$ cat src/rtl/parser_pkg.sv
// Shared types and constants for the parser input arbiter.
package parser_pkg;

  typedef enum logic [1:0] {
    IDLE = 2'd0,
    FWD  = 2'd1,
    GAP  = 2'd2
  } arb_state_t;

  // Parser input beat geometry for the default build.
  localparam int IP_DATA_WIDTH_DEF = 64;
  localparam int BYTES_PER_BEAT    = IP_DATA_WIDTH_DEF / 8;

  // Port index width; never narrower than one bit.
  function automatic int port_idx_w(input int n);
    return (n > 1) ? $clog2(n) : 1;
  endfunction

endpackage

$ cat src/rtl/rr_picker.sv
// Round-robin winner search: first set request strictly after last_grant,
// wrapping at NUM_PORTS-1.
module rr_picker
  import parser_pkg::*;
#(
  parameter int NUM_PORTS = 4,
  parameter int IW        = port_idx_w(NUM_PORTS)
) (
  input  logic [NUM_PORTS-1:0] req,
  input  logic [IW-1:0]        last_grant,
  output logic [IW-1:0]        winner,
  output logic                 found
);

  logic [IW-1:0] idx;

  // Walk the ports once, starting after last_grant, keep the first hit.
  always_comb begin
    winner = '0;
    found  = 1'b0;
    idx    = last_grant;
    for (int i = 0; i < NUM_PORTS; i++) begin
      idx = (idx == IW'(NUM_PORTS - 1)) ? '0 : idx + IW'(1);
      if (!found && req[idx]) begin
        found  = 1'b1;
        winner = idx;
      end
    end
  end

endmodule

$ cat src/rtl/parser_input_arb.sv
// Payload-level round-robin arbiter in front of the message parser.
// A port wins on its sop beat and keeps the grant through eop; GAP_CYCLES
// idle cycles follow every payload. Optional stall watchdog is enabled with
// `define PARSER_ARB_WATCHDOG_EN.
module parser_input_arb
  import parser_pkg::*;
#(
  parameter int NUM_PORTS     = 4,
  parameter int IP_DATA_WIDTH = 64,
  parameter int GAP_CYCLES    = 1,
  parameter int TIMEOUT       = 64
) (
  input  logic                               clk,
  input  logic                               reset,
  input  logic [NUM_PORTS-1:0]               req_valid,
  input  logic [NUM_PORTS-1:0]               req_sop,
  input  logic [NUM_PORTS-1:0]               req_eop,
  input  logic [NUM_PORTS*IP_DATA_WIDTH-1:0] req_data,
  input  logic [NUM_PORTS-1:0]               req_empty,
  input  logic [NUM_PORTS-1:0]               req_error,
  output logic [NUM_PORTS-1:0]               req_ready,
  output logic                               out_valid,
  output logic                               out_sop,
  output logic                               out_eop,
  output logic                               out_empty,
  output logic                               out_error,
  output logic [IP_DATA_WIDTH-1:0]           out_data,
  input  logic                               out_ready,
  output logic [$clog2(NUM_PORTS)-1:0]       grant_id,
  output logic                               busy,
  output logic [NUM_PORTS-1:0]               drop_flag
);

  localparam int IW = port_idx_w(NUM_PORTS);

  if (NUM_PORTS < 2 || NUM_PORTS > 8) begin : g_bad_ports
    $error("parser_input_arb: NUM_PORTS must be 2..8");
  end
  if (GAP_CYCLES < 0 || GAP_CYCLES > 7) begin : g_bad_gap
    $error("parser_input_arb: GAP_CYCLES must be 0..7");
  end
  if (TIMEOUT < 1) begin : g_bad_timeout
    $error("parser_input_arb: TIMEOUT must be at least 1");
  end

  arb_state_t                               state_q;
  logic [IW-1:0]                            grant_q;
  logic [IW-1:0]                            last_grant_q;
  logic [2:0]                               gap_cnt_q;
  logic [NUM_PORTS-1:0]                     drop_q;
  logic [IW-1:0]                            pick_idx;
  logic                                     pick_found;
  logic [NUM_PORTS-1:0]                     eligible;
  logic [NUM_PORTS-1:0]                     gmask;
  logic [NUM_PORTS-1:0]                     own_mask;
  logic [NUM_PORTS-1:0]                     stray;
  logic [NUM_PORTS-1:0][IP_DATA_WIDTH-1:0]  data_vec;
  logic                                     run;
  logic                                     fwd;
  logic                                     g_valid;
  logic                                     synth;
  logic                                     xfer;

  assign data_vec  = req_data;
  assign eligible  = req_valid & req_sop;
  assign run       = !reset;
  assign fwd       = run && (state_q == FWD);
  assign g_valid   = req_valid[grant_q];
  assign grant_id  = grant_q;
  assign busy      = fwd;
  assign drop_flag = drop_q;

  rr_picker #(
    .NUM_PORTS (NUM_PORTS),
    .IW        (IW)
  ) u_picker (
    .req        (eligible),
    .last_grant (last_grant_q),
    .winner     (pick_idx),
    .found      (pick_found)
  );

  // One-hot view of the granted port.
  always_comb begin
    gmask          = '0;
    gmask[grant_q] = 1'b1;
  end

  // Non-sop beats on any port that does not own the parser are swallowed;
  // in IDLE nobody owns it, in FWD/GAP the granted port does.
  assign own_mask  = (state_q == IDLE) ? '0 : gmask;
  assign stray     = req_valid & ~req_sop & ~own_mask & {NUM_PORTS{run}};
  assign req_ready = stray | ((fwd && !synth) ? (gmask & {NUM_PORTS{out_ready}}) : '0);

  // Parser-side mux: pass the granted port through, or the synthetic
  // error beat while the watchdog is closing a stalled payload.
  always_comb begin
    out_valid = 1'b0;
    out_sop   = 1'b0;
    out_eop   = 1'b0;
    out_empty = 1'b0;
    out_error = 1'b0;
    out_data  = '0;
    if (fwd) begin
      if (synth) begin
        out_valid = 1'b1;
        out_eop   = 1'b1;
        out_error = 1'b1;
      end else begin
        out_valid = g_valid;
        out_sop   = req_sop[grant_q];
        out_eop   = req_eop[grant_q];
        out_empty = req_empty[grant_q];
        out_error = req_error[grant_q];
        out_data  = data_vec[grant_q];
      end
    end
  end

  assign xfer = out_valid && out_ready;

`ifdef PARSER_ARB_WATCHDOG_EN
  localparam int WW = $clog2(TIMEOUT + 1);
  logic [WW-1:0] wd_cnt_q;

  assign synth = fwd && (wd_cnt_q == WW'(TIMEOUT));

  // Count consecutive idle cycles of the granted port; saturate at TIMEOUT
  // so the synthetic beat is held until the parser takes it.
  always_ff @(posedge clk) begin
    if (reset || state_q != FWD) begin
      wd_cnt_q <= '0;
    end else if (!synth) begin
      if (g_valid) wd_cnt_q <= '0;
      else         wd_cnt_q <= wd_cnt_q + WW'(1);
    end
  end
`else
  assign synth = 1'b0;
`endif

  // Arbitration FSM: IDLE picks, FWD forwards until eop, GAP idles.
  always_ff @(posedge clk) begin
    if (reset) begin
      state_q      <= IDLE;
      grant_q      <= '0;
      last_grant_q <= IW'(NUM_PORTS - 1);
      gap_cnt_q    <= '0;
    end else begin
      case (state_q)
        IDLE: begin
          if (pick_found) begin
            grant_q <= pick_idx;
            state_q <= FWD;
          end
        end
        FWD: begin
          if (xfer && out_eop) begin
            last_grant_q <= grant_q;
            gap_cnt_q    <= '0;
            state_q      <= (GAP_CYCLES > 0) ? GAP : IDLE;
          end
        end
        GAP: begin
          if (gap_cnt_q == 3'(GAP_CYCLES - 1)) state_q <= IDLE;
          else                                  gap_cnt_q <= gap_cnt_q + 3'd1;
        end
        default: state_q <= IDLE;
      endcase
    end
  end

  // Sticky per-port record of discarded beats (strays and watchdog aborts).
  always_ff @(posedge clk) begin
    if (reset) begin
      drop_q <= '0;
    end else begin
      drop_q <= drop_q | stray | ((synth && xfer) ? gmask : '0);
    end
  end

endmodule
$ cat config.mk
export PLATFORM = asap7
export DESIGN_NAME = parser_input_arb
export DESIGN_NICKNAME = d
export VERILOG_FILES = /design/src/rtl/parser_pkg.sv /design/src/rtl/rr_picker.sv /design/src/rtl/parser_input_arb.sv
export SDC_FILE = /design/constraint.sdc
export NUM_CORES = 1
export LEC_CHECK = 0
export BUFFER_PORTS_ARGS = -buffer_cell BUFx2_ASAP7_75t_R
export CORE_MARGIN = 1
export CORE_UTILIZATION = 38
export CORNER = BC
export CTS_BUF_LIST = BUFx8_ASAP7_75t_R
export CTS_CLUSTER_SIZE = 8
export DETAILED_ROUTE_END_ITERATION = 8
export GPL_ROUTABILITY_DRIVEN = 1
export PLACE_DENSITY_LB_ADDON = 0.1
export RECOVER_POWER = 100
export SLEW_MARGIN = 20
export SYNTH_ARGS = -nofsm -noshare
export SYNTH_HDL_FRONTEND = slang
export SYNTH_SLANG_ARGS = --single-unit
export TNS_END_PERCENT = 1
$ cat constraint.sdc
# times in ps, capacitances in fF
create_clock -name clk -period 190 [get_ports clk]
set_input_delay 38 -clock clk [delete_from_list [all_inputs] [get_ports clk]]
set_output_delay 38 -clock clk [all_outputs]
set_load 1 [all_outputs]
==> results.sh, run 1 <==
export IMPL_wl_m3_um=948
export IMPL_core_um2=142
export IMPL_wl_m2_um=691
export IMPL_clock_power_share_pct=9.3
export IMPL_highest_layer="M6"
export IMPL_p_comb_share_pct=80.7
export IMPL_final_hold_viol_count=0
export IMPL_syn_num_nets=863
export IMPL_hpwl_um=1850
export IMPL_path_max_fanout=21
export IMPL_worstHoldStart="reset"
export IMPL_pre_cts_ws_ps=-26.7
export IMPL_die_y_um=14.1
export IMPL_grt_use_total_pct=13.0
export IMPL_h_tree_depth=1
export IMPL_synth_avg_cell_area_um2=0.0945
export IMPL_num_nets_final=1225
export IMPL_slew_viol_final=0
export IMPL_internal_power_uw=783
export IMPL_rr_worst_depth=10
export IMPL_fillers=860
export IMPL_yosysSeqAreaShare_pct=6.87
export IMPL_gp_congestion=0.647
export IMPL_cts_made_buffers=3
export IMPL_drt_iter0_markers=179
export IMPL_area_growth_pct=66.1
export IMPL_p_sw_uw=399
export IMPL_finalCriticalPeriod_ps=254
export IMPL_critPathLaunch="grant_id[1]"
export IMPL_p_total_uw=1180
export IMPL_setup_ws_ps=-64.4
export IMPL_routed_wl_um=2300
export IMPL_seqPwrFrac_pct=10.0
export IMPL_antennaDiodeCount=0
export IMPL_clk_latency_ps=32
export IMPL_cts_hold_buf=0
export IMPL_grt_overflow=0
export IMPL_crit_reg2reg_launch="grant_id[1]"
export IMPL_leakagePower_uw=0.0749
export IMPL_grt_max_degree=45
export IMPL_rr_endpoint="last_grant_q[0]"
export IMPL_start_kind="register"
export IMPL_cp_end_kind="output port"
export IMPL_setup_viol=82
export IMPL_ys_top_cells_by_area="AND2x2 22%, AO21x1 22%, OA211x2 16%, OR2x2 11%, BUFx2 7.3%"
export IMPL_cp_data_arrival_time_ps=216
export IMPL_synth_top_flop_cell="DFFHQNx1"
export IMPL_hold_path_endpoint="drop_flag[3]"
export IMPL_grt_pass1_vias=6837
export IMPL_synth_seq_cells=13
export IMPL_maxCapViolations=0
export IMPL_tightest_slew_ps=46.3
export IMPL_wl_m4_um=393
export IMPL_violations="setup timing"
export IMPL_ir_drop_v=0.00422
export IMPL_final_common_cell="BUFx2"
export IMPL_portBuffers=358
export IMPL_seq_area_um2=3.81
export IMPL_initial_utilization_pct=38.7
export IMPL_min_path_type="in2reg"
export IMPL_cts_tree="done"
export IMPL_ios=359
export IMPL_drtPass1Iterations=4
export IMPL_r2r_setup_slack_ps=-35
export IMPL_num_rows=44
export IMPL_yosysTopAreaCell="AND2x2"
export IMPL_grt_pass1_wl_um=3330
export IMPL_synthArstFlopShare_pct=0
export IMPL_avgRoutedWirePerCell_um=2.22
export IMPL_status="complete, but fails checks"
export IMPL_whs_path_depth=3
export IMPL_critPathKind="reg2out"
export IMPL_die_area_um2=197
export IMPL_antenna_left=0
export IMPL_fin_crit_sh_pct=134
export IMPL_synth_area_um2=55.2
export IMPL_die_w_um=14.1
export IMPL_drc=0
export IMPL_clockBufferDepth=2
export IMPL_fin_util_pct=64.4
export IMPL_final_cell_mix="324 x BUFx2, 138 x AO21x1, 91 x AND2x2"
export IMPL_synth_top_area_share_pct=21.9
export IMPL_synthCells=584
export IMPL_synth_cell_type_count=27
export IMPL_drive_above_1_share_pct=75.6
export IMPL_root_buffer="BUFx8"
export IMPL_fmax_mhz=3930
export IMPL_swShare_pct=33.8
export IMPL_vias=7170
export IMPL_yosys_warnings=1
export IMPL_vias_per_cell=6.94
export IMPL_path_clk_slew_ps=10
export IMPL_power_density_mw_per_mm2=12900
export IMPL_worstPathRequired_ps=152
export IMPL_rsz0062_at_grt="true"
export IMPL_clock_sinks=13
export IMPL_multi_input_area_um2=48.3
export IMPL_clock_skew_ps=0.833
export IMPL_fin_hold_ws_ps=29.2
export IMPL_slew_headroom_pct=85.5
-- logic make-up (layout without fill, tap and decap cells) --
| group | count (synthesis) | count (layout) | share of synthesized area (%) |
|---|---|---|---|
| buffers and inverters | 88 | 449 | 10.6 |
| and+or+nand+nor | 244 | 244 | 39.0 |
| DFF | 13 | 13 | 6.87 |
| AOI/OAI and AO/OA | 239 | 239 | 43.5 |
-- state kept, by name, summed over array words and instances, names as in the netlist --
signal,count
drop_flag,4
last_grant_q,2
state_q,2
grant_id,2
gap_cnt_q,3
-- Yosys cell counts (2+ instances only) --
cell type / count
AO21x1: 138
NAND2x1: 13
AO221x1: 3
OA211x2: 78
OAI21x1: 3
OR2x2: 68
BUFx2: 55
AO32x1: 6
AND4x1: 3
OR3x1: 10
OA21x2: 6
DFFHQNx1: 13
INVx2: 2
AO22x1: 2
AND2x2: 138
INVx1: 28
AND3x1: 8
-- layer usage --
metal | up-vias | track usage (%)
M1 | 2756 | -
M2 | 3466 | 26.2
M3 | 721 | 24.3
M4 | 221 | 6.05
M5 | 6 | 7.39
M6 | 0 | 0
M7 | - | 0
-- per-stage QoR --
stage | setup TNS (ps) | instance area, um^2 | cells
detailed placement | -1753 | 84.3 | 1017
finish | -4464 | 91.7 | 1033
CTS | -4334 | 87.4 | 1027
global placement | -1683 | 84.3 | 1017
floorplan | -80.2 | 56.3 | 584
global route | -4809 | 91.7 | 1033
-- power by group through the flow --
stage	Clock (uW)	Sequential, uW	Combinational (uW)
floorplan	0	119	592
global placement	0	121	820
detailed placement	0	121	828
CTS	111	118	877
global route	114	118	988
finish	110	118	953
-- critical path, cell delays in order (launching register included) --
cell and delay (ps):
DFFHQNx2 48, BUFx6f 18, BUFx12f 14, AND2x2 23
AO21x1 15, OR2x2 15, OA211x2 24, BUFx2 15
-- repair_timing --
item	4_1_cts	5_1_grt
gates resized for setup	44	82
gates cloned	1	5
setup endpoints to repair	82	83
endpoints found under the hold margin	0	0
pin swaps	3	44
setup buffers	5	1
-- final cells by class --
class / count / area share [%]
Clock inverter: 1 / 0.0477
Sequential cell: 13 / 4.15
Multi-Input combinational cell: 483 / 52.7
Tap cell: 88 / 2.80
Clock buffer: 3 / 0.573
Timing Repair Buffer: 415 / 38.2
Inverter: 30 / 1.54
-- worst max-delay path by stage --
stage              endpoint
3_3_place_gp   out_data[14]
4_1_cts         out_data[3]
2_1_floorplan  req_ready[3]
6_report          out_empty
3_5_place_dp        out_sop
5_1_grt        out_data[11]
Power figures use the tool's default switching activity.
==> run 2, diff against run 1 <==
ABC_AREA = 1   (was unset)
CORE_UTILIZATION = 35   (was 38)
==> run 2 against run 1 <==
Net effect:
- the flow still finishes with violations (setup timing)
- sequential share of layout area grew 0.82 points
- count of clock-buffer cells in the layout is the same
- non-clock buffer count shrank 16
- combinational power shrank 29%
- final area shrank 17%
- synthesized cell count shrank 33%
==> results.sh, run 2 <==
export IMPL_finalCriticalPeriod_ps=236
export IMPL_fin_cells=839
export IMPL_critPathKind="reg2out"
export IMPL_avgRoutedWirePerCell_um=2.53
export IMPL_tightest_slew_ps=48.2
export IMPL_synth_cell_type_count=27
export IMPL_vias=5925
export IMPL_antenna_left=0
export IMPL_grt_max_degree=38
export IMPL_cp_end_kind="output port"
export IMPL_pre_cts_ws_ps=-4.47
export IMPL_wl_m4_um=337
export IMPL_fmax_mhz=4240
export IMPL_grt_overflow=0
export IMPL_ys_top_cells_by_area="AO22x1 40%, OA21x2 16%, DFFHQNx1 8.5%, AOI21x1 6.0%, BUFx2 5.9%"
export IMPL_synthArstFlopShare_pct=0
export IMPL_setup_ws_ps=-46.1
export IMPL_rsz0062_at_grt="true"
export IMPL_synth_xor_area_share_pct=0.723
export IMPL_status="complete, but fails checks"
export IMPL_portBuffers=358
export IMPL_drive_above_1_share_pct=67.4
export IMPL_drt_iter0_markers=77
export IMPL_clockBufferDepth=2
export IMPL_grt_pass1_wl_um=3030
export IMPL_synth_top_flop_cell="DFFHQNx1"
export IMPL_num_nets_final=1037
export IMPL_synth_most_common_cell="AO22x1"
export IMPL_drc=0
export IMPL_power_density_mw_per_mm2=11900
export IMPL_setup_viol=76
export IMPL_synth_compound_area_share_pct=69.5
export IMPL_antennaDiodeCount=0
export IMPL_synth_adder_area_share_pct=0
export IMPL_synth_top_area_share_pct=39.6
export IMPL_leakagePower_uw=0.0485
export IMPL_fin_util_pct=61.4
export IMPL_slew_viol_final=0
export IMPL_final_cell_mix="357 x BUFx2, 118 x AO22x1, 69 x OA21x2"
export IMPL_die_area_um2=176
export IMPL_drtPass1Iterations=2
export IMPL_routed_wl_um=2120
export IMPL_path_max_fanout=33
export IMPL_initial_utilization_pct=35.7
export IMPL_synth_commonest_cells="134 x AO22x1, 69 x OA21x2, 36 x BUFx2"
export IMPL_clock_skew_ps=0.960
export IMPL_placed_cells=821
export IMPL_die_w_um=13.3
export IMPL_final_hold_viol_count=0
export IMPL_wl_m2_um=680
export IMPL_hpwl_um=1730
export IMPL_num_rows=41
export IMPL_grt_pass1_vias=5610
export IMPL_cts_hold_buf=0
export IMPL_path_clk_slew_ps=10
export IMPL_cp_data_arrival_time_ps=198
export IMPL_p_total_uw=904
export IMPL_final_common_cell="BUFx2"
export IMPL_synthCells=392
export IMPL_synth_avg_cell_area_um2=0.113
export IMPL_die_y_um=13.3
export IMPL_synth_area_um2=44.4
export IMPL_fin_hold_ws_ps=31.7
export IMPL_yosys_warnings=1
export IMPL_yosysTopAreaCell="AO22x1"
export IMPL_grt_use_total_pct=13.6
export IMPL_core_um2=124
export IMPL_ir_drop_v=0.00412
export IMPL_cts_made_buffers=3
export IMPL_start_kind="register"
export IMPL_clock_sinks=13
export IMPL_ios=359
export IMPL_fin_crit_sh_pct=124
export IMPL_slew_headroom_pct=84.9
export IMPL_vias_per_cell=7.06
export IMPL_synth_comb_area_leader="compound AO/OA/AOI/OAI gates"
export IMPL_clk_latency_ps=33
export IMPL_largest_reg_flops=4
export IMPL_wl_m3_um=878
export IMPL_yosysSeqAreaShare_pct=8.54
export IMPL_violations="setup timing"
export IMPL_root_buffer="BUFx8"
export IMPL_syn_num_nets=671
export IMPL_synth_seq_cells=13
export IMPL_gp_congestion=0.572
export IMPL_min_path_type="in2reg"
export IMPL_cts_tree="done"
export IMPL_h_tree_depth=1
export IMPL_worstPathRequired_ps=152
export IMPL_synthSimpleGateAreaFrac_pct=10.3
export IMPL_area_growth_pct=71.9
export IMPL_maxCapViolations=0
run 2: cell types whose count changed after synthesis, moves of 7 or more:
cell / before / now
AND2x2: 138 / 9
NAND2x1: 13 / 20
OA21x2: 6 / 69
OR2x2: 68 / 0
OAI21x1: 3 / 14
BUFx2: 55 / 36
AOI21x1: 1 / 23
OR3x1: 10 / 0
AO22x1: 2 / 134
AO21x1: 138 / 9
OA211x2: 78 / 0
NOR2x1: 0 / 8
run 2: cell families (layout without fill, tap and decap cells):
logic type,Yosys count,in the layout
and+or+nand+nor,49,51
AOI/OAI and AO/OA,257,257
buffers and inverters,71,434
DFF,13,13
xor gates and xnor gates,2,2
run 2: path summary, 6_finish.rpt:
| path | startpoint | slack (ps) | to | cells after the start |
|---|---|---|---|---|
| setup / recovery | grant_id[0] | -46 | out_data[47] | 6 |
| hold / removal | reset | 32 | gap_cnt_q[2] | 3 |
| setup reg to reg | grant_id[0] | -2 | gap_cnt_q[1] | 10 |
| hold reg to reg | grant_id[0] | 49 | last_grant_q[0] | 2 |
run 2: final cells by class:
class / instances / area [um^2]
Clock buffer: 3 / 0.525
Clock inverter: 1 / 0.0437
Fill cell: 725 / 48.1
Inverter: 31 / 1.57
Multi-Input combinational cell: 310 / 36.4
Sequential cell: 13 / 3.79
Tap cell: 82 / 2.39
Timing Repair Buffer: 399 / 31.6
run 2: critical path, stage by stage, from the launching register on:
cell and delay (ps):
DFFHQNx1 40, BUFx6f 22, AND2x4 19, BUFx12f 15, AO22x1 26, OA21x2 16
BUFx2 14
run 2: power by group:
group	switching, uW	total [uW]	leakage [uW]	internal [uW]
sequential	3.50	116	0.00204	112
clock	40.1	113	0.000473	72.6
combinational	286	676	0.0459	390
run 2: what timing repair did:
item	CTS	global route
setup buffers	1	2
gates cloned	4	7
pin swaps	6	9
gates resized for setup	20	33
endpoints found under the setup margin	74	81
run 2: stage by stage:
stage / TNS (ps) / area (um^2)
floorplan: -34.6 / 44.4
global placement: -184 / 73.0
detailed placement: -222 / 73.0
CTS: -2571 / 74.7
global route: -3224 / 76.3
finish: -2866 / 76.3
run 2: layer usage:
| metal | global-route usage [%] | vias to the layer above | part of all wire [%] |
|---|---|---|---|
| M1 | - | 2247 | - |
| M2 | 28.0 | 2875 | 32 |
| M3 | 24.6 | 585 | 41 |
| M4 | 6.72 | 218 | 16 |
| M5 | 7.79 | 0 | 11 |
| M6 | 0 | 0 | 0 |
| M7 | 0 | - | 0 |
